File: config.mk
export PLATFORM = ihp-sg13g2
export DESIGN_NAME = uart_line_arbiter
export DESIGN_NICKNAME = d
export VERILOG_FILES = /design/src/rtl/uart_arb_pkg.sv /design/src/rtl/uart_arb_fifo.sv /design/src/rtl/uart_line_arbiter.sv
export SDC_FILE = /design/constraint.sdc
export NUM_CORES = 1
export LEC_CHECK = 0
export CAP_MARGIN = 20
export CORE_MARGIN = 30
export CORE_UTILIZATION = 40
export DETAILED_ROUTE_END_ITERATION = 12
export DONT_BUFFER_PORTS = 1
export PLACE_DENSITY = 0.64
export SYNTH_ARGS = -nofsm -noshare
export SYNTH_HDL_FRONTEND = slang
export SYNTH_HIERARCHICAL = 1
export SYNTH_SLANG_ARGS = --single-unit
File: constraint.sdc
create_clock -name clock -period 1.7 [get_ports clock]
set_input_delay 0.255 -clock clock [delete_from_list [all_inputs] [get_ports clock]]
set_output_delay 0.255 -clock clock [all_outputs]
set_load 0.005 [all_outputs]
File: src/rtl/uart_arb_pkg.sv
// rtl/uart_arb_pkg.sv - shared types, byte constants and round-robin helper for uart_line_arbiter
package uart_arb_pkg;

   typedef enum logic [2:0] {
      ST_IDLE,
      ST_LOCK,
      ST_PFX0,
      ST_PFX1,
      ST_PFX2,
      ST_PFX3
   } arb_state_t;

   localparam logic [7:0] NEWLINE        = 8'h0A;
   localparam logic [7:0] PFX_OPEN       = 8'h5B;
   localparam logic [7:0] PFX_CLOSE      = 8'h5D;
   localparam logic [7:0] PFX_SPACE      = 8'h20;
   localparam logic [7:0] PFX_DIGIT_BASE = 8'h30;

   function automatic int rr_next(input int idx, input int n);
      return (idx + 1 >= n) ? 0 : idx + 1;
   endfunction

endpackage

File: src/rtl/uart_arb_fifo.sv
// rtl/uart_arb_fifo.sv - per-source character FIFO; a push into a full FIFO lands only if it is popped that cycle
module uart_arb_fifo #(
   parameter int DEPTH = 16,
   parameter int WIDTH = 8
) (
   input  logic             clock,
   input  logic             reset,
   input  logic             push,
   input  logic             pop,
   input  logic [WIDTH-1:0] din,
   output logic             full,
   output logic             empty,
   output logic [WIDTH-1:0] head
);

   localparam int AW = $clog2(DEPTH);

   logic [WIDTH-1:0] mem [DEPTH];
   logic [AW:0]      wr_ptr;
   logic [AW:0]      rd_ptr;
   logic             wr_en;
   logic             rd_en;

   // Extra pointer bit distinguishes full from empty when the indices match.
   assign empty = (wr_ptr == rd_ptr);
   assign full  = (wr_ptr[AW] != rd_ptr[AW]) && (wr_ptr[AW-1:0] == rd_ptr[AW-1:0]);
   assign rd_en = pop && !empty;
   assign wr_en = push && (!full || rd_en);
   assign head  = mem[rd_ptr[AW-1:0]];

   always_ff @(posedge clock) begin
      if (wr_en) begin
         mem[wr_ptr[AW-1:0]] <= din;
      end
   end

   always_ff @(posedge clock) begin
      if (reset) begin
         wr_ptr <= '0;
         rd_ptr <= '0;
      end else begin
         if (wr_en) begin
            wr_ptr <= wr_ptr + 1'b1;
         end
         if (rd_en) begin
            rd_ptr <= rd_ptr + 1'b1;
         end
      end
   end

endmodule

File: src/rtl/uart_line_arbiter.sv
// rtl/uart_line_arbiter.sv - merges per-hart UART streams, holding each grant until a newline or timeout
// Optional macro UART_ARB_PREFIX_EN: each grant is preceded by "[n] " on the output.
module uart_line_arbiter
   import uart_arb_pkg::*;
#(
   parameter int NUM_SRC      = 2,
   parameter int FIFO_DEPTH   = 16,
   parameter int LOCK_TIMEOUT = 256,
   localparam int SW          = (NUM_SRC > 1) ? $clog2(NUM_SRC) : 1
) (
   input  logic                 clock,
   input  logic                 reset,
   input  logic [NUM_SRC-1:0]   src_valid,
   input  logic [8*NUM_SRC-1:0] src_ch,
   output logic                 out_valid,
   output logic [7:0]           out_ch,
   output logic [SW-1:0]        out_src,
   input  logic                 out_ready,
   output logic [NUM_SRC-1:0]   src_overflow
);

   localparam int TW = $clog2(LOCK_TIMEOUT + 1);

   arb_state_t         state;
   arb_state_t         state_d;
   logic [SW-1:0]      grant;
   logic [SW-1:0]      grant_d;
   logic [SW-1:0]      last_grant;
   logic [SW-1:0]      last_grant_d;
   logic [TW-1:0]      tmo_cnt;
   logic [TW-1:0]      tmo_d;
   logic [NUM_SRC-1:0] full;
   logic [NUM_SRC-1:0] empty;
   logic [NUM_SRC-1:0] pop;
   logic [7:0]         head [NUM_SRC];
   logic [7:0]         grant_head;
   logic               grant_empty;
   logic               scan_hit;
   logic [SW-1:0]      scan_idx;
   logic [SW-1:0]      cand;

   for (genvar i = 0; i < NUM_SRC; i++) begin : g_src
      uart_arb_fifo #(
         .DEPTH (FIFO_DEPTH),
         .WIDTH (8)
      ) u_fifo (
         .clock (clock),
         .reset (reset),
         .push  (src_valid[i]),
         .pop   (pop[i]),
         .din   (src_ch[8*i +: 8]),
         .full  (full[i]),
         .empty (empty[i]),
         .head  (head[i])
      );
   end

   assign grant_head  = head[grant];
   assign grant_empty = empty[grant];
   assign out_src     = grant;

   // First non-empty source after the previous owner wins.
   always_comb begin
      scan_hit = 1'b0;
      scan_idx = '0;
      cand     = SW'(rr_next(int'(last_grant), NUM_SRC));
      for (int k = 0; k < NUM_SRC; k++) begin
         if (!scan_hit && !empty[cand]) begin
            scan_hit = 1'b1;
            scan_idx = cand;
         end
         cand = SW'(rr_next(int'(cand), NUM_SRC));
      end
   end

   always_comb begin
      state_d      = state;
      grant_d      = grant;
      last_grant_d = last_grant;
      tmo_d        = tmo_cnt;
      pop          = '0;
      out_valid    = 1'b0;
      out_ch       = 8'h00;
      case (state)
         ST_IDLE: begin
            if (scan_hit) begin
               grant_d = scan_idx;
               tmo_d   = '0;
`ifdef UART_ARB_PREFIX_EN
               state_d = ST_PFX0;
`else
               state_d = ST_LOCK;
`endif
            end
         end
         ST_LOCK: begin
            out_valid = !grant_empty;
            out_ch    = grant_empty ? 8'h00 : grant_head;
            if (!grant_empty && out_ready) begin
               pop[grant] = 1'b1;
               tmo_d      = '0;
               if (grant_head == NEWLINE) begin
                  state_d      = ST_IDLE;
                  last_grant_d = grant;
               end
            end else if (tmo_cnt == TW'(LOCK_TIMEOUT)) begin
               // Source went quiet without a newline: hand the console to others.
               state_d      = ST_IDLE;
               last_grant_d = grant;
            end else if (grant_empty) begin
               tmo_d = tmo_cnt + 1'b1;
            end
         end
`ifdef UART_ARB_PREFIX_EN
         ST_PFX0: begin
            out_valid = 1'b1;
            out_ch    = PFX_OPEN;
            if (out_ready) state_d = ST_PFX1;
         end
         ST_PFX1: begin
            out_valid = 1'b1;
            out_ch    = PFX_DIGIT_BASE + 8'(grant);
            if (out_ready) state_d = ST_PFX2;
         end
         ST_PFX2: begin
            out_valid = 1'b1;
            out_ch    = PFX_CLOSE;
            if (out_ready) state_d = ST_PFX3;
         end
         ST_PFX3: begin
            out_valid = 1'b1;
            out_ch    = PFX_SPACE;
            if (out_ready) begin
               state_d = ST_LOCK;
               tmo_d   = '0;
            end
         end
`endif
         default: state_d = ST_IDLE;
      endcase
   end

   always_ff @(posedge clock) begin
      if (reset) begin
         state        <= ST_IDLE;
         grant        <= '0;
         last_grant   <= SW'(NUM_SRC - 1);
         tmo_cnt      <= '0;
         src_overflow <= '0;
      end else begin
         state        <= state_d;
         grant        <= grant_d;
         last_grant   <= last_grant_d;
         tmo_cnt      <= tmo_d;
         src_overflow <= src_overflow | (src_valid & full & ~pop);
      end
   end

endmodule

After elaboration in Yosys (flattened, before gate mapping)
Memory sizes are Yosys's and may differ from the RTL's. A register that Yosys moved wholly into a read port is not among the register bits.
Cells that the tools add are included.
{"block": "op_classes", "magnitude_cmp": 7, "eq_ne": 15, "mux": 43, "bitwise": 5, "n_reduce_logical": 24, "n_addsub": 7}
{"cell": "$mux W8", "n": 5}
{"cell": "$mux W9", "n": 4}
{"cell": "$mux W1", "n": 21}
{"cell": "$add A5 B1 Y5 const B", "n": 4}
{"cell": "$pmux W9 S2", "n": 1}
{"cell": "$mux W4", "n": 4}
{"cell": "$mux W3", "n": 4}
{"cell": "$ne A3 B3 Y1 const B", "n": 4}
{"cell": "$eq A5 B5 Y1", "n": 2}
{"cell": "$add A9 B1 Y9 const B", "n": 1}
{"cell": "$eq A9 B9 Y1 const B", "n": 1}
{"cell": "$logic_and A1 B1 Y1", "n": 9}
{"cell": "$eq A4 B4 Y1", "n": 2}
{"cell": "$eq A8 B4 Y1 const B", "n": 1}
{"cell": "$ge A2 B2 Y1 const B", "n": 3}
{"cell": "$logic_not A1 Y1", "n": 6}
{"cell": "$lt A1 B2 Y1 const B", "n": 3}
{"cell": "$pmux W3 S2", "n": 1}
{"cell": "$reduce_and A3 Y1", "n": 2}
{"cell": "$add A1 B1 Y2 const B", "n": 2}
{"cell": "$and A2 B2 Y2", "n": 2}
{"cell": "$mux W2", "n": 2}
{"cell": "$reduce_and A4 Y1", "n": 1}
{"cell": "$reduce_bool A2 Y1", "n": 2}
{"cell": "12 further kinds", "n": 14}
{"block": "word_totals", "ramBits": 256, "out_inout_bits": 12, "wordCells": 112, "in_bits": 21, "mem_count": 2, "regBits": 36}
{"memory": "g_src[0].u_fifo.mem", "words": 16, "word_bits": 8, "rd": 1, "rd_ports_with_merged_regs": 1, "wr": 1, "line": "uart_arb_fifo.sv:18", "rtl": "logic [WIDTH-1:0] mem [DEPTH];"}
{"memory": "g_src[1].u_fifo.mem", "words": 16, "word_bits": 8, "rd": 1, "rd_ports_with_merged_regs": 1, "wr": 1, "line": "uart_arb_fifo.sv:18"}

Logic depth before layout (Yosys ltp)
Gate-level depths: netlist of run 1.
{"block": "logic_depth", "word_depth": 13, "ltp_mapped": 12, "ltp_nobuf": 8}

Hierarchy
The synthesis of run 1 kept the hierarchy.
{"module": "uart_arb_fifo", "area_each_um2": 12580.4, "seq_area_each_um2": 6956.4, "cells_per_inst": 494, "instances": 2}
{"module": "uart_line_arbiter", "area_each_um2": 1867.0, "seq_area_each_um2": 685.8, "cells_per_inst": 142, "instances": 1}

Worst setup path before layout of run 1
No wires, ideal clock.
{"block": "synth_path", "path_kind": "reg2reg", "from": "reg g_src[0].u_fifo.rd_ptr[1]", "to": "mem g_src[0].u_fifo.mem[15][0]", "required_ps": 1578, "n_path_buf": 5, "t_arrival_ps": 1477, "setup_ps": 122, "synth_period_minus_slack_ps": 1600, "setup_slack_ps": 100, "path_stages_with_launch": 13, "cell_sequence": "dfrbpq_1 -> buf_8 -> xnor2_1 -> nand4_1 -> buf_1 -> nor2_1 -> buf_4 -> nor4_1 -> nor2_2 -> buf_4 -> a21oi_2 -> buf_4 -> mux2_1"}
{"block": "synth_via", "elab_chain_len": 12, "word_cells_on_any_way": 16, "cone_classes": "eq/ne: 2; mux: 6; reduce/logical: 8"}
{"element": "start, declared", "line": "uart_arb_fifo.sv:20", "rtl": "logic [AW:0] rd_ptr;"}
{"element": "start signal, assigned", "line": "uart_arb_fifo.sv:46", "rtl": "rd_ptr <= rd_ptr + 1'b1;"}
{"element": "$eq A5 B5 Y1", "line": "uart_arb_fifo.sv:25", "rtl": "assign empty = (wr_ptr == rd_ptr);"}
{"element": "via empty[0]", "line": "uart_line_arbiter.sv:33", "rtl": "logic [NUM_SRC-1:0] empty;"}
{"element": "$mux W1 (implied by the code) (2 in a row)", "line": "uart_line_arbiter.sv:59", "rtl": "assign grant_empty = empty[grant];"}
{"element": "$logic_not A1 Y1", "line": "uart_line_arbiter.sv:99", "rtl": "if (!grant_empty && out_ready) begin"}
{"element": "$logic_and A1 B1 Y1", "line": "uart_line_arbiter.sv:99"}
{"element": "$mux W2", "line": "uart_line_arbiter.sv:99"}
{"element": "$mux W2", "line": "uart_line_arbiter.sv:84", "rtl": "case (state)"}
{"element": "via pop[0]", "line": "uart_line_arbiter.sv:34", "rtl": "logic [NUM_SRC-1:0] pop;"}
{"element": "$logic_and A1 B1 Y1", "line": "uart_arb_fifo.sv:27", "rtl": "assign rd_en = pop && !empty;"}
{"element": "$logic_or A1 B1 Y1", "line": "uart_arb_fifo.sv:28", "rtl": "assign wr_en = push && (!full || rd_en);"}
{"element": "$logic_and A1 B1 Y1", "line": "uart_arb_fifo.sv:28"}
{"element": "$mux W1", "line": "uart_arb_fifo.sv:32", "rtl": "if (wr_en) begin"}
{"element": "$mux W1 (implied by the code)", "line": "uart_arb_fifo.sv:33", "rtl": "mem[wr_ptr[AW-1:0]] <= din;"}
{"element": "end, declared", "line": "uart_arb_fifo.sv:18"}
The timed path passes the listed nets, and every way through them passes these cells. The select of a mux whose other input is x is not followed.

Worst setup path after layout of run 1
{"block": "layout_path", "from": "reg g_src[0].u_fifo.rd_ptr[1]", "to": "out out_ch[4]"}
{"block": "layout_via", "elab_chain_len": 5}
{"element": "$eq A5 B5 Y1", "line": "uart_arb_fifo.sv:25"}
{"element": "via empty[0]", "line": "uart_line_arbiter.sv:33"}
{"element": "$mux W1 (implied by the code) (2 in a row)", "line": "uart_line_arbiter.sv:59"}
{"element": "$mux W8", "line": "uart_line_arbiter.sv:98", "rtl": "out_ch = grant_empty ? 8'h00 : grant_head;"}
{"element": "$mux W8", "line": "uart_line_arbiter.sv:84"}
{"element": "end, declared", "line": "uart_line_arbiter.sv:16", "rtl": "output logic [7:0] out_ch,"}
The timed path passes the listed nets, and every way through them passes these cells. The select of a mux whose other input is x is not followed.

==> results of run 1 <==
logic make-up after synthesis:
logic type / count (synthesis)
compound gates: 110
other cells: 3
mux: 339
xor+xnor: 17
flops: 298
simple gates: 218
buf+inv: 145
synth_stat cells, types with 20 or more instances:
cell             count  share of area, %
sg13g2_mux2_1      274                18
sg13g2_buf_1        60               1.6
sg13g2_a21oi_2      24               1.3
sg13g2_nor2_1       52               1.4
sg13g2_nand2_1      34              0.91
sg13g2_nand3_1      36               1.2
sg13g2_buf_4        31               1.7
sg13g2_dfrbpq_1    298                54
sg13g2_a21oi_1      24              0.81
sg13g2_inv_1        22              0.44
sg13g2_nand4_1      20              0.81
sg13g2_mux4_1       64               9.0
sg13g2_buf_8        21               1.8
sg13g2_nor2b_1      28              0.94
sg13g2_a22oi_1      33               1.3
power by group through the flow:
| stage | Sequential, W | Combinational [W] | Clock [W] |
|---|---|---|---|
| detailed placement | 0.0108 | 0.00325 | 0 |
| finish | 0.0107 | 0.00383 | 0.00592 |
| CTS | 0.0107 | 0.00367 | 0.00601 |
| global placement | 0.0107 | 0.00321 | 0 |
| global route | 0.0107 | 0.00411 | 0.00626 |
| floorplan | 0.0106 | 0.00265 | 0 |
per-layer routing:
metal / track usage (%) / vias to the layer above / wire [um]
Metal5: 0 / - / 0
Metal4: 0.290 / 0 / 1160
Metal3: 8.80 / 138 / 18500
Metal2: 14.9 / 4284 / 26200
Metal1: - / 4860 / -
sequential cells by signal, indices dropped and copies added, names as in the netlist, named ones only:
signal	count
g_src.u_fifo/mem	256
g_src.u_fifo/rd_ptr	10
g_src.u_fifo/wr_ptr	10
last_grant	1
out_src	1
src_overflow	2
state	1
tmo_cnt	9
worst register-to-register path: cells and delay by family (launching register included):
kind	cells	stage delay [ns]
muxes	1	0.21
AOI/OAI and AO/OA	3	0.27
DFF	1	0.26
and+or+nand+nor	4	0.42
buffers and inverters	4	0.36
placed cells by master, fill, tap and decap left out, drive strengths merged:
master / n
or2: 4
inv: 22
or4: 1
buf: 222
and2: 14
o21ai: 19
a22oi: 33
nor4: 10
nor2: 54
mux4: 64
nand3b: 1
mux2: 275
nand2: 34
a21o: 9
a21oi: 48
nand2b: 6
nor2b: 28
nand3: 36
nand4: 20
and4: 3
nor3: 7
tiehi: 298
a221oi: 1
xnor2: 17
dfrbpq: 298
cell type report:
cell class / instances / area [um2]
clock buffers: 50 / 2070
fillers: 3595 / 34400
inverters: 22 / 125
multi-input cells: 684 / 11000
flip-flops and latches: 298 / 14600
tie cells: 298 / 2160
repair buffers: 172 / 2360
metrics by stage:
step,total power (W),setup TNS (ns),instances
after floorplan,0.0133,0,1425
after global placement,0.0140,-0.0946,1429
after detailed placement,0.0140,-0.116,1429
after CTS,0.0204,-0.565,1505
after global routing,0.0211,-1.56,1524
final,0.0204,-0.386,1524
worst paths after layout:
path,from,end,cells after the start
max reg2reg,flip-flop,last_grant,12
min,reset,tmo_cnt[1],1
min reg2reg,g_src[1].u_fifo/mem[10][0],g_src[1].u_fifo/mem[10][0],1
max,g_src[0].u_fifo/rd_ptr[1],out_ch[4],8
repair_timing:
| action | CTS | global route |
|---|---|---|
| resized for setup | 67 | 26 |
| pin swaps | 22 | 19 |
| setup buffers | 26 | 20 |
| setup endpoints to repair | 11 | 179 |
==> results.txt, run 1 <==
For this run, the number of Yosys warnings is 5. The total congestion overflow after global routing is 0. In this run the worst path has a maximum fanout of 5. The count of boundary I/O pins is 33. The area growth from synthesis to final layout is 19.5%. The critical path data arrival time is 1.50 ns. The cell count after synthesis came out at 1,130. Measured along the x axis, the die boundary spans 320 um. The clock network fraction of total power came out at 29.0%.

The detailed-route DRC error count is 0. TritonCTS built the clock tree. The slowest library cell on the worst path is sg13g2_nand4_1. The transition at the pin with the smallest max-transition slack is 0.350 ns. The buffer cell driving the clock tree root is sg13g2_buf_8.

Summing the areas of all compound-gate instances in the mapped netlist gives 4.53% of the synthesized area. The max-slew violation count came to 0. The routed via count came out at 9,282. The fraction of final layout cells sized beyond drive strength 1 is 13.6%.

The standard-cell row count is 68. For this configuration, the core starts out at a cell density of 40.5%. On the worst path, the slowest cell contributes a delay of 0.21 ns. The detail route stage leaves a number of antenna-violating nets equal to 0. The relative max-transition margin came out at 86.0%. The die covers 102,000 um2. TritonCTS created 47 clock buffers. For this run, the top clock speed supported by timing is 0.568 GHz. After Yosys synthesis, XOR and XNOR cells account for 0.913% of the synthesized area. The fraction of power spent switching nets came out at 19.9%. The first-pass GRT wire length is 70.2 mm.

The total buffers and inverters traversed by the critical path came out at 2. The count of nets after finishing is 1,544. The count of state elements after synthesis came out at 298. The well-tap cell count is 0.

The standard cell core area came out at 66,700 um2. The tool flagged a number of max-cap violations equal to 0. 0 antenna diodes ended up in the layout. The via count of the first global-routing pass came out at 9,984. The detailed router finished its first iteration with 413 violations. IR analysis of the VDD net gives a maximum drop of 0.00769 V. On the final layout, the worst clock skew is 0.00695 ns.

The hold-fix buffer count after cts came out at 0. Walking the worst path, the cells encountered are xnor2_1, nand4_1, nor2_2, buf_8, mux2_2, or2_2, buf_8, nor2_2. The height of the chip is 320 um. The number of antenna violations at the first check in global routing is 0. The maximum number of pins on one net before global-route repair came out at 47. After layout, the worst path uses 104% of the clock period.

The via count normalized by instance count is 6.09. The post-detailed-placement cell area is 29,300 um2. The minimum hold slack came out at 0.0151 ns. Setup repair after global routing could not meet its margin everywhere. CTS built an H-tree with a depth of 3.

The minimum setup slack in the final design came out at -0.0596 ns. The final weighted congestion in routability-driven placement is 0.464. The post-place setup slack came out at -0.0698 ns.

The worst setup path is captured at a primary output. The power density over the cells came out at 633 nW/um2. The final routed wire length divided by cell count came out at 30.1 um.

The first detailed-routing pass took 5 iterations. The count of endpoints failing setup in the final report is 9. Among all flip-flop cells after synthesis, the most frequent one is sg13g2_dfrbpq_1. The required time at the endpoint of the critical path came out at 1.44 ns. The aggregate global-route resource usage is 5.83%. The total wirelength of the detailed-routed design came out at 45.9 mm. The share of total power in combinational logic came out at 18.7%.

The fraction of the core area covered by cells at the end of the flow is 48.4%. The synthesized area divided by synthesized cell count came out at 23.9 um2. Counting distinct cell types in the post-synthesis netlist gives 31. The simple logic cell fraction of the synthesized area is 7.05%. After legalization and detailed placement, the total HPWL measured 33.5 mm. The count of final hold-check violations is 0. The post-route standard cell area excluding fillers came out at 32,300 um2. The number of max-fanout violations in the final report came out at 0. Measured against the total synthesized area, the mux share comes to 27.5%. The cell-internal power is 0.0164 W.

The run finished, with violations left. The critical path is of the flip-flop to primary output type. The cell type group with the largest total delay on the critical path is simple AND/OR/NAND/NOR gates. The path class of the tightest hold or removal check is input pin to flip-flop. The netlist area before placement came out at 27,000 um2. The combinational family with the most area after synthesis is multiplexers. The clock reaches the later pin of the worst-skew pair after 0.31 ns.

The sequential group share of total power is 52.3%. The final reports fail on negative setup slack. The final critical-path required period came out at 1.76 ns.

Across all register-to-register paths, the minimum setup slack is 0.05 ns. The tree built by TritonCTS fans out to 298 sinks. The share of the yosys chip area belonging to registers came out at 54.0%. The total of buffers placed on input and output ports came out at 0.

The clock input transition at the sequential cells of the worst setup and hold paths came out at 0.03 ns. Counting along the longest clock path gives a buffer depth of 3. STA classifies the critical path startpoint as a flip-flop.

The total net switching power is 0.00407 W. The static power due to leakage is 2390 nW.
No activity file was read; power rests on OpenSTA's default activity.
==> run 2, diff against run 1 <==
--- a/config.mk
+++ b/config.mk
@@ -7,10 +7,10 @@
 export LEC_CHECK = 0
 export CAP_MARGIN = 20
 export CORE_MARGIN = 30
-export CORE_UTILIZATION = 40
+export CORE_UTILIZATION = 45
 export DETAILED_ROUTE_END_ITERATION = 12
 export DONT_BUFFER_PORTS = 1
-export PLACE_DENSITY = 0.64
+export PLACE_DENSITY = 0.7
 export SYNTH_ARGS = -nofsm -noshare
 export SYNTH_HDL_FRONTEND = slang
 export SYNTH_HIERARCHICAL = 1
==> run 2 against run 1 <==
  * The run still ends with negative setup slack unresolved
  * Sequential share of layout area shrank 0.20 points
  * Critical path depth grew 1
  * Sequential power is essentially flat
  * Clock power is essentially flat
  * Global-route usage grew 0.35 points
  * Combinational power is essentially flat
  * Fmax grew 1.5%
  * Sequential cell count is the same
  * Critical path type unchanged
  * Highest routed layer unchanged
==> results.txt, run 2 (same netlist as run 1, synthesis figures left out) <==
The max-slew violation count came to 0 (unchanged). The number of max-fanout violations in the final report came to 0 (unchanged). The first-pass GRT wire length came to 68.2 mm (-2.9%).

The detailed placement HPWL came out at 31.8 mm (-5.0%). The height of the chip was 305 um (-4.6%). Setup repair after global routing could not meet its margin everywhere. The total power came out at 0.0205 W (+0.19%). The max-cap violation count is 0 (unchanged).

The area growth from synthesis to final layout came out at 20.1%. The relative max-transition margin is 86.6% (+0.52 points). The share of total power in combinational logic came out at 18.8% (about the same). The cell-internal power came out at 0.0164 W (+0.11%).

The detailed-routing iteration count for the pre-antenna-repair pass came out at 4 (-1). The final weighted congestion in routability-driven placement came out at 0.464 (about the same). The clock input transition at the sequential cells of the worst setup and hold paths is 0.03 ns (about the same). The number of buffers created by CTS was 47 (unchanged). The number of antenna violations at the first check in global routing came out at 0 (unchanged).

The run finished, with violations left. The detailed-route DRC error count came out at 0 (unchanged). In the layout the commonest cells are sg13g2_tiehi (298), sg13g2_dfrbpq_1 (290), sg13g2_mux2_1 (274). The fraction of power spent switching nets was 20.0% (+0.065 points). The fraction of final layout cells sized beyond drive strength 1 was 13.5% (-0.18 points). The required time at the endpoint of the critical path came out at 1.44 ns (about the same). The TritonCTS clock tree is built. The transition at the pin with the smallest max-transition slack is 0.337 ns (-0.0131 ns). The count of boundary I/O pins is 33 (unchanged). The routed length on Metal3 is 18.3 mm (-1.1%). The buffer levels on the longest clock path came out at 3 (unchanged).

The worst voltage drop across the vdd grid came out at 0.00922 V (+20%). The count of nets after finishing is 1,557 (+0.84%). The via count of the first global-routing pass came out at 9,713 (-2.7%). The sort of element at the start of the critical path is a flip-flop. The total congestion overflow after global routing came to 0 (unchanged). The total of buffers placed on input and output ports came out at 0 (unchanged).

The clock network fraction of total power came out at 29.1% (about the same). The floorplan die area is 93,100 um2 (-9.1%). The largest stage delay on the critical path came out at 0.20 ns (about the same). Among cell families on the critical path, the largest total delay comes from simple AND/OR/NAND/NOR gates. The critical path data arrival time is 1.48 ns (-0.02 ns). The count of placed standard cells in the final layout, fillers left out is 1,537 (+0.85%). The count of final hold-check violations is 0 (unchanged). The setup path with the least slack is of type flip-flop to primary output.

The clock latency at the later pin of the worst-skew pair came out at 0.31 ns (about the same). The post-place setup slack came out at -0.115 ns (-0.0449 ns). The final reports fail on negative setup slack.

The final critical-path required period came out at 1.73 ns (-0.0256 ns). The power density over the cells is 631 nW/um2 (-0.23%). The sequential group share of total power came out at 52.2% (about the same). The standard-cell row count is 64 (-5.9%). The H-tree depth is 3 (unchanged). The number of routed nets with antenna violations came out at 0 (unchanged).

The static power due to leakage is 1910 nW (-20%). The clock net sink count is 298 (unchanged). The share of the clock period used by the worst path is 102% (-1.5 points).

The commonest non-fill, non-tap cell in the layout is sg13g2_tiehi. The count of fill cells added during filler insertion is 3,005 (-16%). The final routed wire length divided by cell count is 29.4 um (-2.4%). The total net switching power came out at 0.00409 W (+0.52%). The via count normalized by instance count came out at 6.05 (-0.62%). Traced cell by cell, the critical path runs through xnor2_1, nand4_1, buf_2, nor2_2, buf_8, mux2_2, or2_2, buf_8, nor2_2.

The count of endpoints failing setup in the final report is 9 (unchanged). The standard cell core area came to 59,200 um2 (-11%). The Metal2 routed wirelength after detailed routing is 25.9 mm (-0.85%). The well-tap cell count is 0 (unchanged). The maximum achievable frequency is 0.577 GHz (+1.5%).

The horizontal die dimension is 305 um (-4.6%). The number of DRC markers in iteration 0 was 485 (+17%). The number of flip-flops in the largest register is 256 (unchanged). The maximum number of pins on one net before global-route repair is 47 (unchanged).

The worst setup path is captured at a primary output. The routed via count was 9,303 (+0.23%). The total wirelength of the detailed-routed design came out at 45.1 mm (-1.6%). The min-delay analysis places its worst path in the category input pin to flip-flop. The count of placed standard cells including taps was 1,419 (-0.70%). The maximum fanout encountered on the critical timing path came out at 4 (-1). The routed length on Metal4 came out at 859 um (-26%). For this design, the slowest cell found on the critical path is sg13g2_dfrbpq_2. The effective utilization at floorplan came to 45.6% (+5.1 points). The post-route clock skew came out at 0.0120 ns (+0.00501 ns).

Routed signal wires occupy layers up through Metal4. The total buffers and inverters traversed by the critical path came out at 3 (+1). CTS placed an instance of sg13g2_buf_8 at the clock tree root. The minimum setup slack in the final design came out at -0.0340 ns (+0.0256 ns).

The count of antenna diodes in the layout came out at 0 (unchanged). The aggregate global-route resource usage came out at 6.18% (+0.35 points).
==> run 2: cell count changes in the layout (fill, tap and decap cells not counted), sizes merged <==
cell / previous run / this run
buf: 222 / 235
==> run 2: what timing repair did <==
action | in CTS | in global routing
pin swaps | 20 | 38
resized for setup | 58 | 38
setup buffers | 29 | 42
endpoints found under the setup margin | 11 | 258
hold buffers | 0 | 0
endpoints found under the hold margin | 0 | 0
cloned | 0 | 0
==> run 2: worst paths after layout <==
check / start / end / slack, ns / cells past startpoint
setup / recovery: g_src[0].u_fifo/wr_ptr[3] / out_ch[0] / -0.03 / 9
hold / removal: reset / tmo_cnt[0] / 0.02 / 1
setup reg to reg: g_src[0].u_fifo/wr_ptr[3] / g_src[0].u_fifo/mem[9][0] / 0 / 12
hold reg to reg: g_src[0].u_fifo/mem[5][4] / g_src[0].u_fifo/mem[5][4] / 0.31 / 1
==> run 2: area by class of cell <==
type | instances | area, um2 | area share (%)
tie cells | 298 | 2160 | 6.66
flip-flops and latches | 298 | 14600 | 45.0
clock buffers | 50 | 2070 | 6.39
multi-input cells | 684 | 11000 | 33.8
inverters | 22 | 125 | 0.386
repair buffers | 185 | 2500 | 7.72
==> run 2: stage by stage <==
stage          utilization, %  hold slack, ns  cell area (um2)  setup TNS (ns)
6_report                 54.8          0.0163            32500          -0.240
4_1_cts                  53.5          0.0105            31700          -0.487
5_1_grt                  54.8          0.0238            32500           -5.20
3_3_place_gp             49.1           0.308            29100          -0.183
2_1_floorplan               -           0.288            29200               0
3_5_place_dp             49.1           0.309            29100          -0.199
==> run 2: per-layer routing <==
metal	GRT usage [%]	vias to the layer above
Metal1	-	4896
Metal2	15.9	4242
Metal3	9.33	165
Metal4	0.123	0
Metal5	0	-
==> run 2: power by group through the flow <==
stage,Sequential (W),Clock [W],Combinational (W)
floorplan,0.0106,0,0.00265
global placement,0.0107,0,0.00317
detailed placement,0.0108,0,0.00320
CTS,0.0107,0.00599,0.00359
global route,0.0107,0.00625,0.00412
finish,0.0107,0.00595,0.00384
